<file path="config.mk">
export PLATFORM = asap7
export DESIGN_NAME = mac_acc_stage
export DESIGN_NICKNAME = d
export VERILOG_FILES = /design/src/rtl/mac_pkg.sv /design/src/rtl/acc_adder.sv /design/src/rtl/cla_nbit.sv /design/src/rtl/mac_acc_stage.sv
export SDC_FILE = /design/constraint.sdc
export NUM_CORES = 1
export LEC_CHECK = 0
export BUFFER_PORTS_ARGS = -buffer_cell BUFx2_ASAP7_75t_R
export CORE_ASPECT_RATIO = 1.4
export CORE_MARGIN = 1
export CORE_UTILIZATION = 51
export CORNER = BC
export CTS_BUF_LIST = BUFx16f_ASAP7_75t_R
export DETAILED_ROUTE_END_ITERATION = 6
export GPL_TIMING_DRIVEN = 0
export PLACE_DENSITY = 0.78
export SYNTH_ARGS = -nofsm -noshare
export SYNTH_HDL_FRONTEND = slang
export SYNTH_SLANG_ARGS = --single-unit
</file>
<file path="constraint.sdc">
# times in ps, capacitances in fF
create_clock -name clk -period 360 [get_ports clk]
set_input_delay 72 -clock clk [delete_from_list [all_inputs] [get_ports clk]]
set_output_delay 72 -clock clk [all_outputs]
set_load 2 [all_outputs]
</file>
<file path="src/rtl/mac_pkg.sv">
// Shared types and default widths for the MAC accumulator datapath.
package mac_pkg;

    localparam int ACC_W_DEF = 40;
    localparam int CNT_W_DEF = 16;

    typedef enum logic [1:0] {
        ST_IDLE,
        ST_ACC,
        ST_DONE
    } acc_state_t;

endpackage

</file>
<file path="src/rtl/acc_adder.sv">
// ACC_W-bit unsigned add with carry-out; carry-in is always zero for accumulation.
module acc_adder #(
    parameter int ACC_W = 40
) (
    input  logic [ACC_W-1:0] a,
    input  logic [ACC_W-1:0] b,
    output logic [ACC_W-1:0] sum,
    output logic             cout
);

    cla_nbit #(.n(ACC_W)) u_cla (
        .a    (a),
        .b    (b),
        .cin  (1'b0),
        .s    (sum),
        .cout (cout)
    );

endmodule

</file>
<file path="src/rtl/cla_nbit.sv">
// Generic n-bit adder with carry-in/carry-out built from generate/propagate terms.
module cla_nbit #(
    parameter int n = 8
) (
    input  logic [n-1:0] a,
    input  logic [n-1:0] b,
    input  logic         cin,
    output logic [n-1:0] s,
    output logic         cout
);

    logic [n-1:0] g;
    logic [n-1:0] p;

    assign g = a & b;
    assign p = a ^ b;

    always_comb begin
        logic c;
        c = cin;
        s = '0;
        for (int i = 0; i < n; i++) begin
            s[i] = p[i] ^ c;
            c    = g[i] | (p[i] & c);
        end
        cout = c;
    end

endmodule

</file>
<file path="src/rtl/mac_acc_stage.sv">
// Accumulates 32-bit products into a wide sum and holds the result until accepted.
// Define ACC_SAT_EN to saturate the sum on carry-out instead of wrapping.
module mac_acc_stage
    import mac_pkg::*;
#(
    parameter int ACC_W = ACC_W_DEF,
    parameter int CNT_W = CNT_W_DEF
) (
    input  logic             clk,
    input  logic             rst_n,
    input  logic             in_clear,
    input  logic             in_valid,
    output logic             in_ready,
    input  logic [31:0]      in_prod,
    input  logic             in_last,
    output logic             out_valid,
    input  logic             out_ready,
    output logic [ACC_W-1:0] out_acc,
    output logic [CNT_W-1:0] out_cnt,
    output logic             out_ovf
);

    acc_state_t       state;
    logic [ACC_W-1:0] acc;
    logic [CNT_W-1:0] cnt;
    logic             ovf;
    logic [ACC_W-1:0] add_sum;
    logic             add_cout;
    logic [ACC_W-1:0] acc_next;
    logic [CNT_W-1:0] cnt_next;
    logic             beat;

    acc_adder #(.ACC_W(ACC_W)) u_add (
        .a    (acc),
        .b    ({{(ACC_W-32){1'b0}}, in_prod}),
        .sum  (add_sum),
        .cout (add_cout)
    );

`ifdef ACC_SAT_EN
    // Once pinned at all-ones, any non-zero product carries out again, so it stays pinned.
    assign acc_next = add_cout ? {ACC_W{1'b1}} : add_sum;
`else
    assign acc_next = add_sum;
`endif

    assign cnt_next = (cnt == {CNT_W{1'b1}}) ? cnt : cnt + CNT_W'(1);

    // All handshake outputs decode registered state only.
    assign in_ready  = (state != ST_DONE);
    assign out_valid = (state == ST_DONE);
    assign beat      = in_valid && in_ready;

    assign out_acc = acc;
    assign out_cnt = cnt;
    assign out_ovf = ovf;

    always_ff @(posedge clk or negedge rst_n) begin
        if (!rst_n) begin
            state <= ST_IDLE;
            acc   <= '0;
            cnt   <= '0;
            ovf   <= 1'b0;
        end else if (in_clear) begin
            state <= ST_IDLE;
            acc   <= '0;
            cnt   <= '0;
            ovf   <= 1'b0;
        end else begin
            case (state)
                ST_IDLE, ST_ACC: begin
                    if (beat) begin
                        acc   <= acc_next;
                        cnt   <= cnt_next;
                        ovf   <= ovf | add_cout;
                        state <= in_last ? ST_DONE : ST_ACC;
                    end
                end
                ST_DONE: begin
                    if (out_ready) begin
                        acc   <= '0;
                        cnt   <= '0;
                        ovf   <= 1'b0;
                        state <= ST_IDLE;
                    end
                end
                default: state <= ST_IDLE;
            endcase
        end
    end

endmodule
</file>
==> flow_metrics.env, run 1 <==
export IMPL_status="finished with violations"
export IMPL_violations="negative setup slack"
export IMPL_post_drt_wl_per_cell_um=1.84
export IMPL_drt_initial_drc_count=110
export IMPL_yosys_warnings=1
export IMPL_yosysSeqAreaShare=0.352
export IMPL_rows=48
export IMPL_min_from="out_acc[30]$_DFFE_PN0P_"
export IMPL_area_growth_pct=29.2
export IMPL_holdPathStages=1
export IMPL_cp_num_cells=17
export IMPL_power_density_mw_per_mm2=12700
export IMPL_start_util=0.523
export IMPL_cp_top_family="compound AO/OA/AOI/OAI gates"
export IMPL_worstMarginPinSlew_ps=221
export IMPL_grt_pass1_vias=4844
export IMPL_arrival_ps=407
export IMPL_ant_nets=0
export IMPL_clock_sinks=59
export IMPL_dp_cells=722
export IMPL_worst_slack_ps=-29.2
export IMPL_postLayoutCoreUtil=0.675
export IMPL_cp_common_cell="AO21x2"
export IMPL_final_cells=764
export IMPL_cap_viol_max_count=0
export IMPL_die_area_sq_um=174
export IMPL_cp_cell_sequence="BUFx6f -> XNOR2x2 -> AND3x1 -> AO21x1 -> AO221x1 -> AO21x2 -> AO21x2 -> OA21x2 -> OAI21x1 -> OAI21x1 -> OA221x2 -> OR3x1 -> AO222x2 -> AO21x2 -> AND3x1 -> OR3x1 -> AOI22x1"
export IMPL_r2r_cells=16
export IMPL_grt_pass1_wl_um=2220
export IMPL_reg2reg_from="out_acc[5]$_DFFE_PN0P_"
export IMPL_fin_crit_sh=1.08
export IMPL_clk_latency_ps=38
export IMPL_worstPathMaxFanout=3
export IMPL_hold_violations=0
export IMPL_chipWidth_um=11.4
export IMPL_grt_max_degree=60
export IMPL_most_common_layout_cells="BUFx2 (106), INVx1 (75), DFFASRHQNx1 (59), TIEHIx1 (59), AO21x1 (38)"
export IMPL_crit_required_ps=378
export IMPL_clock_tree_root_cell="BUFx16f"
export IMPL_maxSlewViolCount=0
export IMPL_cp_slowest_stage_delay_ps=32
export IMPL_synth_cell_types=40
export IMPL_fmaxAchievable_mhz=2570
export IMPL_cts_made_buffers=9
export IMPL_vias_per_cell=6.68
export IMPL_fin_worst_skew_ps=4.99
export IMPL_crit_type="in2reg"
export IMPL_rsz0062_at_grt="true"
export IMPL_relSlewSlack=0.309
export IMPL_ys_seq_elements=59
export IMPL_vias=5102
export IMPL_die_h_um=15.2
export IMPL_drtPass1Iterations=4
export IMPL_drive_gt1_frac=0.443
export IMPL_clk_path_buf_depth=2
export IMPL_drc=0
export IMPL_wl_um=1400
export IMPL_ir_worst_vdd_mv=4.09
export IMPL_overflow=0
export IMPL_setup_viol=12
export IMPL_io_pins=97
export IMPL_cts_tree="done"
export IMPL_nets=701
export IMPL_grt_use_total=0.0981
export IMPL_cts_max_level=3
export IMPL_portBuffers=96
export IMPL_clkTransAtPathRegs_ps=7
export IMPL_critical_path_startpoint="in_prod[5]"
export IMPL_cp_slowest_cell="AO222x2"
export IMPL_avgSynthCellArea_sq_um=0.135
export IMPL_synthCells=472
export IMPL_leakage_nw=48.1
export IMPL_dp_hpwl_um=1060
export IMPL_min_period_ps=389
export IMPL_gp_congestion=0.546
export IMPL_synthesis_area_sq_um=63.6
export IMPL_cp_num_buf_inv=1
export IMPL_diodes=0
export IMPL_start_kind="primary input"
export IMPL_critPathCaptureType="flop"
export IMPL_core_area_sq_um=122
export IMPL_hp_class="reg2reg"
export IMPL_mostFrequentLayoutCell="BUFx2"
==> kinds of logic after synthesis <==
group,synth area share
compound gates,0.267
xor+xnor,0.116
fa+ha+maj,0.0433
buf+inv,0.0736
flops,0.352
other cells,0.000687
simple gates,0.148
==> registers in the layout, summed over array words and instances (netlist names) <==
signal	flops
out_acc	40
out_cnt	16
out_ovf	1
state	2
==> per-layer routing <==
layer  routed length (um)  vias up  global-route usage
M7                      0        -                   0
M6                      0        0                   0
M5                     62        2              0.0354
M4                    121       65              0.0296
M3                    750      312               0.218
M2                    469     2776               0.193
M1                      -     1947                   -
==> metrics by stage <==
stage / setup TNS, ps / power [mW] / hold WS [ps] / area [sq um] / worst slack [ps]
floorplan: -590 / 0.582 / 36.9 / 66.3 / -41.9
global placement: -1423 / 0.665 / 37.7 / 76.1 / -77.1
detailed placement: -1533 / 0.670 / 38.4 / 76.1 / -81.4
CTS: -459 / 1.05 / 38.6 / 81.5 / -38.0
global route: -390 / 1.07 / 40.6 / 82.2 / -41.2
finish: -248 / 1.04 / 39.6 / 82.2 / -29.2
==> area by class of cell <==
cell class / instances / area [sq um]
plain buffers: 14 / 1.20
clock buffers: 9 / 2.89
clock inverters: 7 / 0.452
fillers: 692 / 39.5
inverters: 77 / 3.41
multi-input cells: 320 / 36.8
flip-flops and latches: 59 / 22.4
well taps: 96 / 2.80
tie cells: 59 / 2.58
repair buffers: 123 / 9.75
==> synthesized netlist by cell type <==
master	count	area share
XOR2x2	11	0.028
INVx1	75	0.052
AOI22x1	4	0.0092
XNOR2x2	35	0.088
MAJx2	21	0.043
OR4x1	6	0.0096
BUFx6f	2	0.0046
AND2x2	16	0.022
AOI21x1	7	0.013
AO222x2	1	0.0027
AO211x2	1	0.0037
BUFx4	1	0.0016
OR3x2	3	0.0048
OA221x2	1	0.0037
AO21x1	41	0.056
AO22x1	14	0.029
AO22x2	1	0.0023
OA211x2	8	0.015
OAI22x1	5	0.011
NOR3x1	2	0.0050
OA22x2	1	0.0023
DFFASRHQNx1	59	0.35
OR5x1	1	0.0018
AND3x1	22	0.030
AND5x1	1	0.0018
OR3x1	18	0.025
NOR2x1	11	0.015
TIEHIx1	1	0.00069
OR2x2	11	0.015
BUFx3	1	0.0014
OA21x2	22	0.035
OA222x2	1	0.0027
BUFx2	11	0.013
OAI21x1	34	0.062
AO32x1	5	0.0092
INVx2	2	0.0018
AO221x1	4	0.0092
NAND2x1	9	0.012
NAND2x2	1	0.0023
AND4x1	2	0.0032
==> final timing paths <==
path | slack (ps) | endpoint
max | -29 | out_acc[31]$_DFFE_PN0P_
min | 40 | out_acc[30]$_DFFE_PN0P_
max reg2reg | -29 | out_acc[31]$_DFFE_PN0P_
min reg2reg | 40 | out_acc[30]$_DFFE_PN0P_
max in group asynchronous | 240 | out_cnt[13]$_DFFE_PN0P_
min in group asynchronous | 71 | out_acc[7]$_DFFE_PN0P_
==> power by group <==
group | total, mW | leakage (nW) | switching [mW] | internal, mW
clock | 0.357 | 3.21 | 0.123 | 0.233
sequential | 0.256 | 6.18 | 0.0361 | 0.220
combinational | 0.429 | 38.7 | 0.204 | 0.225
==> worst reg2reg max path, stage by stage (launching register included) <==
cell and delay [ps]:
DFFASRHQNx1 44, XNOR2x2 28, AND3x1 13, AO21x1 18, AO221x1 23, AO21x2 21
AO21x2 20, OA21x2 19, OAI21x1 16, OAI21x1 14, OA221x2 32, OR3x1 23
AO222x2 33, AO21x2 22, AND3x1 16, OR3x1 22, AOI22x1 11
==> repair_timing <==
| item | CTS | global route |
|---|---|---|
| pin swaps | 29 | 15 |
| setup buffers | 16 | 9 |
| resized for setup | 12 | 3 |
| cloned | 2 | 0 |
| hold buffers | 0 | 0 |
| endpoints found under the setup margin | 29 | 30 |
No activity file was read; power rests on OpenSTA's default activity.
==> inputs of run 2 (changes only) <==
CELL_PAD_IN_SITES_DETAIL_PLACEMENT = 1   (was unset)
CELL_PAD_IN_SITES_GLOBAL_PLACEMENT = 1   (was unset)
CORE_UTILIZATION = 40   (was 51)
PLACE_DENSITY = 0.77   (was 0.78)
==> flow_metrics.env, run 2 (same netlist as run 1, synthesis figures left out) <==
export IMPL_status="finished with violations"
export IMPL_violations="negative setup slack"
export IMPL_grt_util_m4=0.0242
export IMPL_overflow=0
export IMPL_hold_buffers=0
export IMPL_clk_path_buf_depth=2
export IMPL_drtPass1Iterations=4
export IMPL_grt_pass1_wl_um=2560
export IMPL_most_common_layout_cells="BUFx2 (106), INVx1 (75), DFFASRHQNx1 (59), TIEHIx1 (59), AO21x1 (40)"
export IMPL_power_density_mw_per_mm2=12600
export IMPL_hold_slack_ps=39.1
export IMPL_core_area_sq_um=154
export IMPL_chipWidth_um=12.7
export IMPL_clock_sinks=59
export IMPL_largest_reg_flops=40
export IMPL_dp_cells=734
export IMPL_io_pins=97
export IMPL_grt_busiest_layer="M3"
export IMPL_p_comb_frac=0.412
export IMPL_min_from="out_acc[30]$_DFFE_PN0P_"
export IMPL_pwr_share_seq=0.245
export IMPL_fin_worst_skew_ps=3.14
export IMPL_dpl_cell_area_sq_um=76.5
export IMPL_critPathCaptureType="flop"
export IMPL_reg2reg_from="out_acc[5]$_DFFE_PN0P_"
export IMPL_wl_um=1600
export IMPL_seq_area_sq_um=22.4
export IMPL_nFillCells=1108
export IMPL_rows=54
export IMPL_multi_input_area_sq_um=36.8
export IMPL_cts_max_level=3
export IMPL_setup_viol=11
export IMPL_final_area_sq_um=82.9
export IMPL_critical_path_startpoint="in_prod[5]"
export IMPL_crit_required_ps=379
export IMPL_maxSlewViolCount=0
export IMPL_grt_max_degree=60
export IMPL_leakage_nw=48.3
export IMPL_p_sw_frac=0.351
export IMPL_m3_usage=0.212
export IMPL_start_kind="primary input"
export IMPL_crit_type="in2reg"
export IMPL_rsz0062_at_grt="true"
export IMPL_power_switching_mw=0.368
export IMPL_die_h_um=16.9
export IMPL_clkPwrFrac=0.343
export IMPL_arrival_ps=398
export IMPL_worstPathMaxFanout=3
export IMPL_m2_usage=0.178
export IMPL_mostFrequentLayoutCell="BUFx2"
export IMPL_clk_latency_ps=37
export IMPL_worstMarginPinSlew_ps=217
export IMPL_cts_made_buffers=9
export IMPL_portBuffers=96
export IMPL_drt_initial_drc_count=52
export IMPL_ant_nets=0
export IMPL_dp_hpwl_um=1170
export IMPL_final_cells=781
export IMPL_cts_tree="done"
export IMPL_worst_slack_ps=-18.8
export IMPL_grt_pass1_vias=5189
export IMPL_nets=706
export IMPL_hold_violations=0
export IMPL_min_period_ps=379
export IMPL_post_drt_wl_per_cell_um=2.05
export IMPL_vias_per_cell=6.63
export IMPL_diodes=0
export IMPL_relSlewSlack=0.321
export IMPL_drc=0
export IMPL_fmaxAchievable_mhz=2640
export IMPL_clock_tree_root_cell="BUFx16f"
export IMPL_postLayoutCoreUtil=0.537
export IMPL_grt_use_total=0.0918
export IMPL_die_area_sq_um=214
export IMPL_fin_crit_sh=1.05
export IMPL_hp_class="reg2reg"
export IMPL_vias=5181
export IMPL_ir_worst_vdd_mv=4.44
export IMPL_gp_congestion=0.562
export IMPL_cap_viol_max_count=0
export IMPL_p_int_mw=0.680
export IMPL_drive_gt1_frac=0.443
export IMPL_clkTransAtPathRegs_ps=8
export IMPL_area_growth_pct=30.3
export IMPL_start_util=0.412
run 2: changes by cell type in the layout (fill, tap and decap cells not counted):
cell | previous run | this run
AO21x1 | 38 | 40
BUFx6f | 8 | 4
AO21x2 | 3 | 1
INVx2 | 7 | 6
INVx3 | 0 | 2
BUFx3 | 21 | 28
INVx4 | 2 | 1
AND2x4 | 1 | 2
BUFx12f | 0 | 1
NAND2x1 | 7 | 8
NAND2x2 | 3 | 2
run 2: layout make-up:
| cell class | instances | share of cell area |
|---|---|---|
| Clock inverter | 7 | 0.00545 |
| Clock buffer | 9 | 0.0348 |
| Multi-Input combinational cell | 321 | 0.444 |
| Tie cell | 59 | 0.0311 |
| Inverter | 77 | 0.0411 |
| Sequential cell | 59 | 0.270 |
| Tap cell | 108 | 0.0380 |
| Buffer | 14 | 0.0144 |
| Timing Repair Buffer | 127 | 0.121 |
run 2: what timing repair did:
| action | 4_1_cts | 5_1_grt |
|---|---|---|
| cloned | 2 | 0 |
| pin swaps | 23 | 14 |
| setup endpoints to repair | 29 | 29 |
| gates resized for setup | 12 | 2 |
| setup buffers | 22 | 8 |
| hold endpoints to repair | 0 | 0 |
run 2: through the flow:
| stage | setup WS, ps | TNS, ps | power (mW) |
|---|---|---|---|
| detailed placement | -79.9 | -1545 | 0.674 |
| global route | -28.6 | -245 | 1.08 |
| finish | -18.8 | -141 | 1.05 |
| floorplan | -41.9 | -590 | 0.582 |
| global placement | -77.0 | -1460 | 0.668 |
| CTS | -23.1 | -170 | 1.06 |
run 2: layer usage:
metal	wire length [um]	part of all wire
M4	115	0.072
M5	52	0.032
M3	888	0.55
M7	0	0
M2	548	0.34
M6	0	0
run 2: worst paths after layout:
path	end	cells after the start	slack [ps]
max	out_acc[31]$_DFFE_PN0P_	17	-19
min reg2reg	out_acc[30]$_DFFE_PN0P_	1	39
min in group asynchronous	out_acc[30]$_DFFE_PN0P_	1	78
max in group asynchronous	out_acc[11]$_DFFE_PN0P_	1	237
min	out_acc[30]$_DFFE_PN0P_	1	39
max reg2reg	out_acc[31]$_DFFE_PN0P_	16	-18
run 2: power by group through the flow:
stage | Sequential (mW) | Combinational [mW] | Clock (mW)
floorplan | 0.256 | 0.325 | 0
global placement | 0.260 | 0.408 | 0
detailed placement | 0.261 | 0.413 | 0
CTS | 0.256 | 0.439 | 0.362
global route | 0.259 | 0.451 | 0.370
finish | 0.256 | 0.432 | 0.360
run 2: critical path, cell delays in order:
cell     delay [ps]
BUFx12f           9
XNOR2x2          25
AND3x1           12
AO21x1           18
AO221x1          23
AO21x1           18
AO21x2           20
OA21x2           19
OAI21x1          13
OAI21x1          11
OA221x2          31
OR3x1            22
AO222x2          33
AO21x1           19
AND3x1           16
OR3x1            23
AOI22x1          11
==> inputs of run 3 (changes only) <==
PLACE_DENSITY = 0.78   (was 0.77)
SYNTH_HIERARCHICAL = 1   (was unset)
SYNTH_MINIMUM_KEEP_SIZE = 0   (was unset)
==> flow_metrics.env, run 3 <==
export IMPL_grt_busiest_layer="M3"
export IMPL_fin_worst_skew_ps=3.79
export IMPL_ys_top_cells_by_count="INVx3 (80), INVx1 (65), DFFASRHQNx1 (59)"
export IMPL_min_period_ps=1319
export IMPL_cts_max_level=3
export IMPL_worst_slack_ps=-959
export IMPL_synthesis_area_sq_um=56.5
export IMPL_ys_seq_elements=59
export IMPL_start_kind="flop"
export IMPL_leakage_nw=35.5
export IMPL_fmaxAchievable_mhz=758
export IMPL_synth_cell_types=39
export IMPL_vias_per_cell=5.86
export IMPL_overflow=0
export IMPL_cp_num_buf_inv=41
export IMPL_rsz0062_at_grt="true"
export IMPL_critPathCaptureType="flop"
export IMPL_fin_crit_sh=3.66
export IMPL_core_area_sq_um=138
export IMPL_portBuffers=96
export IMPL_clock_sinks=59
export IMPL_grt_pass1_vias=4106
export IMPL_hold_violations=0
export IMPL_clk_latency_ps=38
export IMPL_relSlewSlack=0.353
export IMPL_clk_path_buf_depth=2
export IMPL_ys_async_sr_fraction=1.00
export IMPL_io_pins=97
export IMPL_cts_made_buffers=9
export IMPL_die_area_sq_um=193
export IMPL_most_common_layout_cells="BUFx2 (106), INVx3 (81), INVx1 (65)"
export IMPL_synth_top_area_frac=0.396
export IMPL_arrival_ps=1342
export IMPL_ys_top_cells_by_area="DFFASRHQNx1 (40%), FAx1 (14%), INVx3 (10%)"
export IMPL_diodes=0
export IMPL_cts_tree="done"
export IMPL_dp_cells=653
export IMPL_drt_initial_drc_count=58
export IMPL_m3_usage=0.175
export IMPL_ys_flop_type="DFFASRHQNx1"
export IMPL_synth_most_common_cell="INVx3"
export IMPL_yosysSeqAreaShare=0.396
export IMPL_grt_pass1_wl_um=1980
export IMPL_drive_gt1_frac=0.425
export IMPL_setup_tns_ps=-16556
export IMPL_chipWidth_um=12.0
export IMPL_clock_tree_root_cell="BUFx16f"
export IMPL_crit_type="reg2reg"
export IMPL_wl_um=1200
export IMPL_grt_util_m4=0.0197
export IMPL_clkTransAtPathRegs_ps=8
export IMPL_start_util=0.410
export IMPL_status="finished with violations"
export IMPL_worstMarginPinSlew_ps=207
export IMPL_m2_usage=0.158
export IMPL_ant_nets=0
export IMPL_drtPass1Iterations=3
export IMPL_die_h_um=16.1
export IMPL_dp_hpwl_um=944
export IMPL_yosys_warnings=34
export IMPL_maxSlewViolCount=0
export IMPL_violations="negative setup slack"
export IMPL_yosys_area_top_type="DFFASRHQNx1"
export IMPL_mostFrequentLayoutCell="BUFx2"
export IMPL_drc=0
export IMPL_design_power_total_mw=0.913
export IMPL_crit_required_ps=383
export IMPL_nets=641
export IMPL_synthCells=390
export IMPL_final_cells=669
export IMPL_cp_slowest_cell="FAx1"
export IMPL_gp_congestion=0.531
export IMPL_cp_slowest_stage_delay_ps=45
export IMPL_cap_viol_max_count=0
export IMPL_worstPathMaxFanout=2
export IMPL_ir_worst_vdd_mv=4.21
export IMPL_largest_reg_flops=40
export IMPL_cp_top_family="adder cells"
export IMPL_grt_use_total=0.0788
export IMPL_rows=51
export IMPL_grt_max_degree=60
export IMPL_hp_class="reg2reg"
export IMPL_vias=3922
export IMPL_area_growth_pct=28.7
export IMPL_setup_viol=33
export IMPL_avgSynthCellArea_sq_um=0.145
export IMPL_hold_buffers=0
export IMPL_power_density_mw_per_mm2=12600
export IMPL_post_drt_wl_per_cell_um=1.79
==> run 3: cell count changes after synthesis, sizes merged, moves of 9 or more <==
cell and delta:
AO21 -36, OR3 -11, NAND2 -9, INV +68
OA21 -15, MAJ -21, XNOR2 -35, FA +40
AND3 -17, AO22 +26, OAI21 -33, XOR2 -11
AND2 -12
==> run 3: path summary, 6_finish.rpt <==
| kind | depth (start not counted) | slack [ps] | from | endpoint |
|---|---|---|---|---|
| setup / recovery | 82 | -959 | out_acc[0]$_DFFE_PN0P_ | out_acc[39]$_DFFE_PN0P_ |
| hold / removal | 1 | 43 | out_cnt[10]$_DFFE_PN0P_ | out_cnt[10]$_DFFE_PN0P_ |
| setup reg to reg | 82 | -959 | out_acc[0]$_DFFE_PN0P_ | out_acc[39]$_DFFE_PN0P_ |
| hold reg to reg | 1 | 43 | out_cnt[10]$_DFFE_PN0P_ | out_cnt[10]$_DFFE_PN0P_ |
| max in group asynchronous | 1 | 241 | rst_n | out_acc[7]$_DFFE_PN0P_ |
| min in group asynchronous | 1 | 75 | rst_n | out_acc[33]$_DFFE_PN0P_ |
==> run 3: through the flow <==
stage               hold WS [ps]  setup WS [ps]  utilization  area, sq um
global route                44.2          -1019        0.528         72.7
floorplan                   40.7           -942            -         59.3
finish                      43.1           -959        0.528         72.7
global placement            43.1           -989        0.504         69.3
CTS                         43.1           -971        0.528         72.7
detailed placement          42.8          -1004        0.504         69.3
==> run 3: area by class of cell <==
cell class / instances / area (sq um)
Fill cell: 952 / 64.9
Multi-Input combinational cell: 167 / 23.9
Inverter: 145 / 8.69
Tap cell: 102 / 2.97
Clock inverter: 6 / 0.350
Tie cell: 68 / 2.97
Buffer: 16 / 1.39
Sequential cell: 59 / 22.4
Timing Repair Buffer: 97 / 7.13
Clock buffer: 9 / 2.89
==> run 3: what timing repair did <==
action                     CTS  global route
resized for setup            4             1
pin swaps                    0             1
setup buffers                1             0
setup endpoints to repair   33            34
==> run 3: logic make-up after synthesis <==
family / synth area share
AO/OA/AOI/OAI: 0.209
adder cells (fa/ha/maj): 0.145
buffers and inverters: 0.178
flip-flops: 0.396
other: 0.00232
AND/OR/NAND/NOR: 0.0697
==> run 3: worst register-to-register path, delay by kind of cell (launching register included) <==
| family | cells | stage delay [ps] |
|---|---|---|
| AO/OA/AOI/OAI | 1 | 16 |
| adder cells (fa/ha/maj) | 40 | 914 |
| buffers and inverters | 41 | 336 |
| flip-flops | 1 | 41 |
==> run 3: power by group <==
part | leakage (nW) | internal (mW) | total [mW] | switching (mW)
clock network | 3.13 | 0.231 | 0.348 | 0.117
logic | 26.2 | 0.144 | 0.351 | 0.207
registers | 6.15 | 0.203 | 0.214 | 0.0106
total | 35.5 | 0.579 | 0.913 | 0.334
==> run 3: routing by layer <==
| metal | share of wire | routed length, um | vias up |
|---|---|---|---|
| M2 | 0.35 | 419 | 2261 |
| M3 | 0.54 | 646 | 183 |
| M6 | 0 | 0 | 0 |
| M7 | 0 | 0 | - |
| M4 | 0.057 | 68 | 62 |
| M5 | 0.050 | 60 | 0 |
| M1 | - | - | 1416 |
